`src/rtl/clock_divisor_pkg.sv`:
```
// Shared constants and types for the multi-channel clock divider.
// Imported by the divider top level and its per-channel sub-module.
package clock_divisor_pkg;

    localparam int CNT_W_DEF = 16;
    localparam int MIN_DIV   = 2;

    typedef struct packed {
        logic [CNT_W_DEF-1:0] cnt;
        logic [CNT_W_DEF-1:0] d_act;
        logic [CNT_W_DEF-1:0] d_shd;
        logic                 pending;
    } ch_state_t;

endpackage

```
`src/rtl/clock_divisor_multi_div_channel.sv`:
```
// One divider channel: counter, active/shadow divide values and registered
// clock/tick outputs. Shadow values only become active on a period boundary.
module div_channel
    import clock_divisor_pkg::*;
#(
    parameter int               CNT_W    = CNT_W_DEF,
    parameter logic [CNT_W-1:0] DIV_INIT = CNT_W'(100)
) (
    input  logic             clock1M,
    input  logic             reset,
    input  logic             en,
    input  logic             sync,
    input  logic             wr,
    input  logic [CNT_W-1:0] wr_div,
    output logic             clk_out,
    output logic             tick,
    output logic             pending
);

    logic [CNT_W-1:0] cnt;
    logic [CNT_W-1:0] d_act;
    logic [CNT_W-1:0] d_shd;
    logic [CNT_W-1:0] cnt_nxt;
    logic             wrap;
    logic             xfer;

    always_comb begin
        wrap    = (cnt == d_act - CNT_W'(1));
        xfer    = !en || sync || wrap;
        cnt_nxt = cnt + CNT_W'(1);
        if (sync || wrap) begin
            cnt_nxt = '0;
        end
    end

    always_ff @(posedge clock1M or posedge reset) begin
        if (reset) begin
            cnt     <= DIV_INIT - CNT_W'(1);
            d_act   <= DIV_INIT;
            d_shd   <= DIV_INIT;
            clk_out <= 1'b0;
            tick    <= 1'b0;
            pending <= 1'b0;
        end else begin
            // Transfer uses the shadow as it was before any write on this edge.
            if (xfer) begin
                d_act <= d_shd;
            end
            if (wr) begin
                d_shd   <= wr_div;
                pending <= 1'b1;
            end else if (xfer) begin
                pending <= 1'b0;
            end
            if (!en) begin
                // Park on the last count of the incoming divide so the first
                // enabled edge always wraps to zero.
                cnt     <= d_shd - CNT_W'(1);
                clk_out <= 1'b0;
                tick    <= 1'b0;
            end else begin
                cnt     <= cnt_nxt;
                clk_out <= (cnt_nxt < (d_act >> 1));
                tick    <= (cnt_nxt == '0);
            end
        end
    end

endmodule

```
`src/rtl/clock_divisor_multi.sv`:
```
// Multi-channel programmable clock divider: configuration write decode,
// error reporting and N_CH independent divider channels.
module clock_divisor_multi
    import clock_divisor_pkg::*;
#(
    parameter int                          N_CH    = 2,
    parameter int                          CNT_W   = CNT_W_DEF,
    parameter logic [N_CH-1:0][CNT_W-1:0]  DIV_RST = {16'd10, 16'd100},
    localparam int                         CH_W    = (N_CH > 1) ? $clog2(N_CH) : 1
) (
    input  logic             clock1M,
    input  logic             reset,
    input  logic [N_CH-1:0]  en,
    input  logic             sync,
    input  logic             cfg_we,
    input  logic [CH_W-1:0]  cfg_ch,
    input  logic [CNT_W-1:0] cfg_div,
    output logic [N_CH-1:0]  clk_out,
    output logic [N_CH-1:0]  tick,
    output logic [N_CH-1:0]  cfg_pending,
    output logic             cfg_err
);

    localparam logic [CH_W:0] N_CH_L = (CH_W + 1)'(N_CH);

    logic wr_ok;

    // Extra MSB lets the channel range check work when N_CH is a power of two.
    always_comb begin
        wr_ok = cfg_we && (cfg_div >= CNT_W'(MIN_DIV)) && ({1'b0, cfg_ch} < N_CH_L);
    end

    always_ff @(posedge clock1M or posedge reset) begin
        if (reset) begin
            cfg_err <= 1'b0;
        end else begin
            cfg_err <= cfg_we && !wr_ok;
        end
    end

    for (genvar gi = 0; gi < N_CH; gi++) begin : g_ch
        logic wr_sel;

        always_comb begin
            wr_sel = wr_ok && (cfg_ch == CH_W'(gi));
        end

        div_channel #(
            .CNT_W    (CNT_W),
            .DIV_INIT (DIV_RST[gi])
        ) u_ch (
            .clock1M (clock1M),
            .reset   (reset),
            .en      (en[gi]),
            .sync    (sync),
            .wr      (wr_sel),
            .wr_div  (cfg_div),
            .clk_out (clk_out[gi]),
            .tick    (tick[gi]),
            .pending (cfg_pending[gi])
        );
    end

endmodule

```
`config.mk`:
```
export PLATFORM = asap7
export DESIGN_NAME = clock_divisor_multi
export DESIGN_NICKNAME = d
export VERILOG_FILES = /design/src/rtl/clock_divisor_pkg.sv /design/src/rtl/clock_divisor_multi_div_channel.sv /design/src/rtl/clock_divisor_multi.sv
export SDC_FILE = /design/constraint.sdc
export NUM_CORES = 1
export LEC_CHECK = 0
export ABC_AREA = 1
export ABC_CLOCK_PERIOD_IN_PS = 1283
export BUFFER_PORTS_ARGS = -buffer_cell BUFx2_ASAP7_75t_R
export CORE_MARGIN = 0.5
export CORE_UTILIZATION = 34
export CORNER = TC
export DETAILED_ROUTE_END_ITERATION = 7
export PLACE_DENSITY = 0.48
export SETUP_SLACK_MARGIN = 15.0
export SYNTH_ARGS = -nofsm -noshare
export SYNTH_HDL_FRONTEND = slang
export SYNTH_SLANG_ARGS = --single-unit
```
`constraint.sdc`:
```
# times in ps, capacitances in fF
create_clock -name clock1M -period 1283 [get_ports clock1M]
set_clock_uncertainty 20 [all_clocks]
set_input_delay 320.75 -clock clock1M [delete_from_list [all_inputs] [get_ports clock1M]]
set_output_delay 320.75 -clock clock1M [all_outputs]
set_load 0.5 [all_outputs]
```
==> After elaboration in Yosys (flattened, before gate mapping) <==
Cells that the tools add are included.
{ "word_totals": {"regBits": 103, "in_bits": 23, "output_inout_bits": 7, "word_cells": 54} }
{ "op_classes": {"addsub": 6, "magnitude_cmp": 3, "n_eq_ne": 2, "mux": 12, "n_bitwise": 1, "n_reduce_logical": 17} }
{ "op_table": {"columns": ["op", "n"], "rows": [
  ["$mux 16", 4],
  ["$sub 16x1->16 const B", 4],
  ["$add 16x1->16 const B", 2],
  ["$eq 16x16->1", 2],
  ["$logic_not 16->1", 2],
  ["$lt 16x15->1", 2],
  ["$ge 16x2->1 const B", 1],
  ["$mux 1", 8],
  ["$logic_or 1x1->1", 6],
  ["$logic_and 1x1->1", 4],
  ["$reduce_bool 2->1", 2],
  ["$logic_not 1->1", 3],
  ["$not 1->1", 1]
]} }

==> Longest topological paths before layout <==
Gate-level depths: netlist of run 1.
{ "depth": {"ltp_word": 6, "ltp_mapped": 19, "mapped_depth_nobuf": 18} }

==> By module <==
Synthesis of run 1 repeated with hierarchy kept, for this count alone.
{ "unflattened": {"cells_unflattened": 983, "area_unflattened_um2": 126.073} }
{ "by_module_without_submodules": {"columns": ["mod", "n_inst", "cells_per_inst", "area_per_inst_um2", "seq_area_each_um2"], "rows": [
  ["div_channel", 2, 480, 61.630, 19.333],
  ["clock_divisor_multi", 1, 23, 2.814, 0.379]
]} }

==> Worst setup path after synthesis of run 1 <==
No wires, ideal clock.
{ "synth_path": {"path_type": "input to register", "startpoint": "input cfg_div[11]", "endpoint": "register g_ch[0].u_ch.d_shd[10]", "setup_ps": 19.3, "arrival_ps": 562.0, "required_ps": 1243.7, "slack_ps": 681.6, "stages": 8, "n_path_buf": 2, "path_cell_list": "OR4x1 -> OR5x1 -> OR5x1 -> AND3x1 -> BUFx2 -> BUFx2 -> NOR2x1 -> AO21x1"} }
{ "synth_via": {"elab_chain_len": 3} }
{ "synth_lines": {"columns": ["element", "line", "source"], "rows": [
  ["start: declaration", "clock_divisor_multi.sv:17", "input logic [CNT_W-1:0] cfg_div,"],
  ["$ge 16x2->1", "clock_divisor_multi.sv:30", "wr_ok = cfg_we && (cfg_div >= CNT_W'(MIN_DIV)) && ({1'b0, cfg_ch} < N_CH_L);"],
  ["$logic_and 1x1->1", "clock_divisor_multi.sv:30", null],
  ["$logic_and 1x1->1", "clock_divisor_multi.sv:45", "wr_sel = wr_ok && (cfg_ch == CH_W'(gi));"],
  ["end signal: assignment", "clock_divisor_multi_div_channel.sv:50", "d_shd <= wr_div;"],
  ["end: declaration", "clock_divisor_multi_div_channel.sv:22", "logic [CNT_W-1:0] d_shd;"]
]} }
Every way passes these cells.
A chain may end at the register's enable or synchronous reset.

==> Worst setup path in the final report of run 1 <==
{ "layout_path": {"startpoint": "input en[0]", "endpoint": "register g_ch[0].u_ch.d_act[0]"} }
{ "layout_via": {"elab_chain_len": 3} }
{ "layout_lines": {"columns": ["element", "line", "source"], "rows": [
  ["start: declaration", "clock_divisor_multi.sv:13", "input logic [N_CH-1:0] en,"],
  ["$logic_not 1->1", "clock_divisor_multi_div_channel.sv:29", "xfer = !en || sync || wrap;"],
  ["$logic_or 1x1->1 (2 in series)", "clock_divisor_multi_div_channel.sv:29", null],
  ["end signal: assignment", "clock_divisor_multi_div_channel.sv:47", "d_act <= d_shd;"],
  ["end: declaration", "clock_divisor_multi_div_channel.sv:21", "logic [CNT_W-1:0] d_act;"]
]} }
Every way passes these cells.

==> results of run 1 <==
## cells by family after synthesis
kind of cell	synth area share
compound gates	0.178
flops	0.310
other cells	0.000347
buf+inv	0.0829
fa+ha+maj	0.00208
xor+xnor	0.111
simple gates	0.316
## cell type report
| cell class | count | area (um2) |
|---|---|---|
| timing repair buffer | 38 | 2.96 |
| tap | 142 | 4.14 |
| fill | 1883 | 233 |
| multi-input combinational | 699 | 76.5 |
| sequential | 103 | 39.0 |
| tie | 103 | 4.51 |
| clock inverter | 5 | 0.700 |
| clock buffer | 10 | 1.12 |
| inverter | 134 | 5.89 |
## state kept, by name, summed over array words and instances (netlist names)
register and flops:
g_ch.u_ch.pending 2, g_ch.u_ch.clk_out 2, g_ch.u_ch.d_shd 32, g_ch.u_ch.d_act 32, cfg_err 1, g_ch.u_ch.tick 2
g_ch.u_ch.cnt 32
## metal layers
layer	vias to the layer above	part of all wire
M7	-	0
M3	216	0.46
M6	0	0
M2	4585	0.49
M4	18	0.036
M1	3242	-
M5	0	0.013
## worst max-delay path: cells and delay by family
kind                   cells  cell delay, ps
and+or+nand+nor            2             106
buffers and inverters      3             185
AOI/OAI and AO/OA          1              18
## cells in the final DEF (no fill, tap or decap), types with 2 or more instances in the layout
cell type    instances
INVx4                3
AND4x1               7
NAND2x2             10
OR5x1                3
NAND3x1             36
BUFx3                8
BUFx4                9
MAJx2                2
OR3x1                7
AND3x1              44
DFFASRHQNx1        103
BUFx2               29
NOR2x1             146
XNOR2x2             25
AO21x1             103
XOR2x2              62
NOR3x1              20
AND2x2              18
OAI22x1              2
OR4x1                3
OA21x2              17
OAI21x1             51
AOI21x1             44
NAND2x1             85
TIEHIx1            103
NOR2x2               8
INVx1              133
## metrics by stage
step           instance area, um2  setup WS [ps]  hold slack (ps)  instances  utilization
5_1_grt                       135            663             52.6       1234        0.367
3_3_place_gp                  133            609             50.6       1219        0.362
6_report                      135            671             49.0       1234        0.367
3_5_place_dp                  133            600             50.7       1219        0.362
2_1_floorplan                 130            524             48.1       1089            -
4_1_cts                       135            680             49.6       1234        0.367
## report_power, final
group	switching [uW]	total, uW	internal, uW
Clock	34.8	53.1	18.3
Sequential	22.3	112	89.4
Combinational	81.5	147	65.2
## final timing paths
| path | slack (ps) | end | cells after the start | start |
|---|---|---|---|---|
| worst max-delay path | 671 | g_ch[0].u_ch.d_act[0] | 6 | en[0] |
| worst min-delay path | 49 | g_ch[1].u_ch.pending | 2 | g_ch[1].u_ch.pending |
| worst max register to register | 704 | g_ch[1].u_ch.clk_out | 17 | g_ch[1].u_ch.d_act[1] |
| worst min register to register | 49 | g_ch[1].u_ch.pending | 2 | g_ch[1].u_ch.pending |
| max in group asynchronous | 837 | g_ch[0].u_ch.d_act[5] | 3 | reset |
| min in group asynchronous | 249 | g_ch[0].u_ch.clk_out | 2 | reset |
==> run metrics, run 1 <==
Die H 20.3 um; DR WL M4 95 um; postcts setup bufs 0; TNS Setup 0 ps; Total Power 312 uW; WL/cell 2.14 um; Worst setup SP type primary input; most frequent cell after synthesis NOR2x1; final wirelength 2640 um; gr ovfl total 0; First DRT Iteration DRCs 154; top cell type by total area after synthesis DFFASRHQNx1; Cell Pwr Density 2310 nW/um2; Clock Sinks 103; Seq cells post-synth 103; highest clock rate 1630 MHz; std cell rows 71; post-synthesis async set-or-reset flop share 1.00; Max Cap Violations 0; routed wl M3 1210 um; ant diodes 0; hold_buf cts 0; DRC Markers 0; nets 1111; gr busiest metal M2; synth cell count leaders 146 x NOR2x1, 134 x INVx1, 103 x AO21x1, 103 x DFFASRHQNx1, 85 x NAND2x1; routing usage on M4 0.0108; post-synth top area share 0.310; crit path capture type flip-flop; maximum VDD drop 0.609 mV; status finished clean; Final setup viols 0; clock slew at reported path FFs 33 ps; Slew @ Worst Pin 164 ps; initial core utilization 0.343; GRT Util Overall 0.0807; Mean Syn Cell Area 0.128 um2; Yosys warning count 1; synthesized cell area 126 um2; first-pass GRT wire length 4080 um; vias per cell 6.53; die area 410 um2; kind of critical path in2reg; CP Cell Sequence BUFx2 > INVx1 > NOR2x1 > BUFx3 > NOR2x1 > AO21x1; Worst Path Arrival 643 ps; port bufs 29; H-tree depth 3; crit-path max FO 20; Core ar. 367 um2; Worst Path Required 1314 ps; DRT antenna net count 0; CTS max path bufs 2; post-CTS sizing 0; M2 GRT Util 0.220; ys flop type DFFASRHQNx1; later-pin clock latency in the skew report 71 ps; CTS tree done; Root Driver BUFx4; register area share after synthesis 0.310; CP max stage delay 90 ps; Die X 20.3 um; Area Growth Syn to Fin 7.01%; Slew Limit Headroom 0.487; max-slew violation count 0; io pins 30; CTS buffer count 9; Final Cycle Share 0.477; Final Hold Vio Count 0; number of global-route vias before repair 7222; Hold Path Class reg2reg; placer congestion estimate 0.548; Critical Path Most Common Cell NOR2x1; DP HPWL 2100 um; vias 8061; RSZ-0062 raised after global routing false; Synth area leaders DFFASRHQNx1 31%, NOR2x1 10%, XOR2x2 7.9%; M2 Routed Length 1310 um; share of layout cells above drive strength 1 0.182; first drt pass iteration count 4; Synth Instances 987; Yosys cell types 34; slowest cell on the critical path INVx1; leakage power 0.0821 uW; largest net degree at the start of global routing 72; Final Critical Period 612 ps; M3 Use GR 0.147
No activity file was read; power rests on OpenSTA's default activity.
==> run 2, diff against run 1 <==
ABC_CLOCK_PERIOD_IN_PS = 610   (was 1283)
clock period = 610 ps   (was 1283 ps; I/O delays follow)
==> run metrics, run 2 (synthesized netlist as in run 1, its figures left out) <==
area of the multi-input gates 76.5 um2 (unchanged); Final setup viols 0 (unchanged); gr ovfl total 0 (unchanged); status finished clean; initial core utilization 0.343 (unchanged); Die X 20.3 um (unchanged); DRC Markers 0 (unchanged); share of layout cells above drive strength 1 0.191 (+0.00889); CTS tree done; biggest regs g_ch.u_ch.cnt x32, g_ch.u_ch.d_act x32, g_ch.u_ch.d_shd x32; Die H 20.3 um (unchanged); clock slew at reported path FFs 34 ps (+2 ps); slowest cell on the critical path DFFASRHQNx1; Final Cycle Share 0.904; port bufs 29 (unchanged); hold_buf cts 0 (unchanged); crit path capture type flip-flop; CP max stage delay 86 ps (-4 ps); non-filler instance count after layout 1246 (+0.97%); RSZ-0062 raised after global routing false; CTS max path bufs 2 (unchanged); Final Critical Period 552 ps; Core ar. 367 um2 (unchanged); std cell rows 71 (unchanged); FF+latch area 39.0 um2 (unchanged); largest net degree at the start of global routing 38 (-47%); Worst setup SP type flip-flop; Area Growth Syn to Fin 8.15%; WL/cell 2.21 um (+3.4%); Worst Path Required 643 ps (-671 ps); hold path depth 2 (unchanged); Cell Pwr Density 4960 nW/um2 (+110%); crit-path max FO 31 (+55%); max-slew violation count 0 (unchanged); final wirelength 2760 um (+4.4%); Clock Sinks 103 (unchanged); Hold Path Class reg2reg; placer congestion estimate 0.571 (+4.2%); M2 Routed Length 1410 um (+7.7%); routed wl M3 1180 um (-1.7%); CP Cell Sequence NAND2x2 > NOR2x2 > NAND2x2 > NOR3x2 > INVx1 > AOI21x1 > OAI21x1 > NOR2x1 > AOI21x1 > BUFx6f > NAND2x2 > XOR2x2 > NAND2x1 > NOR2x1 > AOI21x1 > NOR2x1 > NOR2x2; DR WL M4 144 um (+52%); post-CTS sizing 0 (unchanged); Fill cells 1897 (+0.74%); Final Hold Vio Count 0 (unchanged); DP HPWL 2190 um (+4.4%); Root Driver BUFx4; most frequent cells in the layout 146 x NOR2x1, 133 x INVx1, 103 x AO21x1, 103 x DFFASRHQNx1, 103 x TIEHIx1; ant diodes 0 (unchanged); first-pass GRT wire length 4220 um (+3.6%); vias per cell 6.69 (+2.5%); first drt pass iteration count 4 (unchanged); maximum VDD drop 1.18 mV (+94%); Slew Limit Headroom 0.504 (+0.0172); Worst Path Arrival 584 ps (-59 ps); First DRT Iteration DRCs 182 (+18%); commonest non-fill, non-tap cell in the layout NOR2x1; leakage power 0.0844 uW (+2.8%); later-pin clock latency in the skew report 70 ps (about the same); CTS buffer count 9 (unchanged); kind of critical path reg2reg; number of global-route vias before repair 7294 (+1.0%); highest clock rate 1810 MHz; Max Cap Violations 0 (unchanged); GRT Util Overall 0.0834 (+0.00277); H-tree depth 3 (unchanged); FF-to-FF path depth 17 (unchanged); die area 410 um2 (unchanged); vias 8339 (+3.4%); TNS Setup 0 ps (unchanged); Slew @ Worst Pin 159 ps (-5.50 ps); Placed Cells 1230 (+0.90%); DRT antenna net count 0 (unchanged); io pins 30 (unchanged); nets 1122 (+0.99%); final hold slack 48.7 ps (-0.348 ps); postcts setup bufs 0 (unchanged)
run 2: cell count changes in the layout (fill, tap and decap cells not counted), sizes merged:
cell     before  now
CKINVDC       1    0
INV         138  136
BUF          48   63
run 2: per-stage QoR:
| stage | setup slack, ps | area [um2] | total power (uW) | utilization |
|---|---|---|---|---|
| after floorplan | 18.9 | 130 | 519 | - |
| after global placement | 80.3 | 134 | 555 | 0.365 |
| after detailed placement | 76.6 | 134 | 554 | 0.365 |
| after CTS | 67.7 | 136 | 682 | 0.371 |
| after global routing | 35.9 | 136 | 705 | 0.371 |
| final | 58.4 | 136 | 676 | 0.371 |
run 2: layout make-up:
type	count	area share
flip-flops and latches	103	0.287
clock inverters	2	0.00160
clock buffers	14	0.0131
multi-input cells	699	0.561
tie cells	103	0.0331
well taps	142	0.0304
repair buffers	49	0.0309
inverters	134	0.0432
run 2: report_power, final:
group | leakage (uW) | internal, uW | switching [uW] | total [uW]
logic | 0.0646 | 140 | 174 | 314
registers | 0.0173 | 188 | 45.7 | 234
clock network | 0.00258 | 56.6 | 71.5 | 128
run 2: routing by layer:
| layer | part of all wire | track usage | vias up |
|---|---|---|---|
| M4 | 0.052 | 0.0132 | 21 |
| M2 | 0.51 | 0.243 | 4770 |
| M7 | 0 | 0 | - |
| M3 | 0.43 | 0.143 | 283 |
| M1 | - | - | 3265 |
| M6 | 0 | 0 | 0 |
| M5 | 0.0083 | 0.0113 | 0 |
run 2: final timing paths:
check                                        to  slack, ps                  start
max                        g_ch[1].u_ch.clk_out         58  g_ch[1].u_ch.d_act[1]
min                        g_ch[1].u_ch.pending         49   g_ch[1].u_ch.pending
max reg2reg                g_ch[1].u_ch.clk_out         58  g_ch[1].u_ch.d_act[1]
min reg2reg                g_ch[1].u_ch.pending         49   g_ch[1].u_ch.pending
max in group asynchronous   g_ch[0].u_ch.cnt[1]        356                  reset
min in group asynchronous     g_ch[0].u_ch.tick         83                  reset
run 2: worst max-delay path: cells and delay by family, from the launching register on:
family,cells,cell delay [ps]
and+or+nand+nor,10,222
buffers and inverters,2,65
DFF,1,86
AOI/OAI and AO/OA,4,82
xor gates and xnor gates,1,34
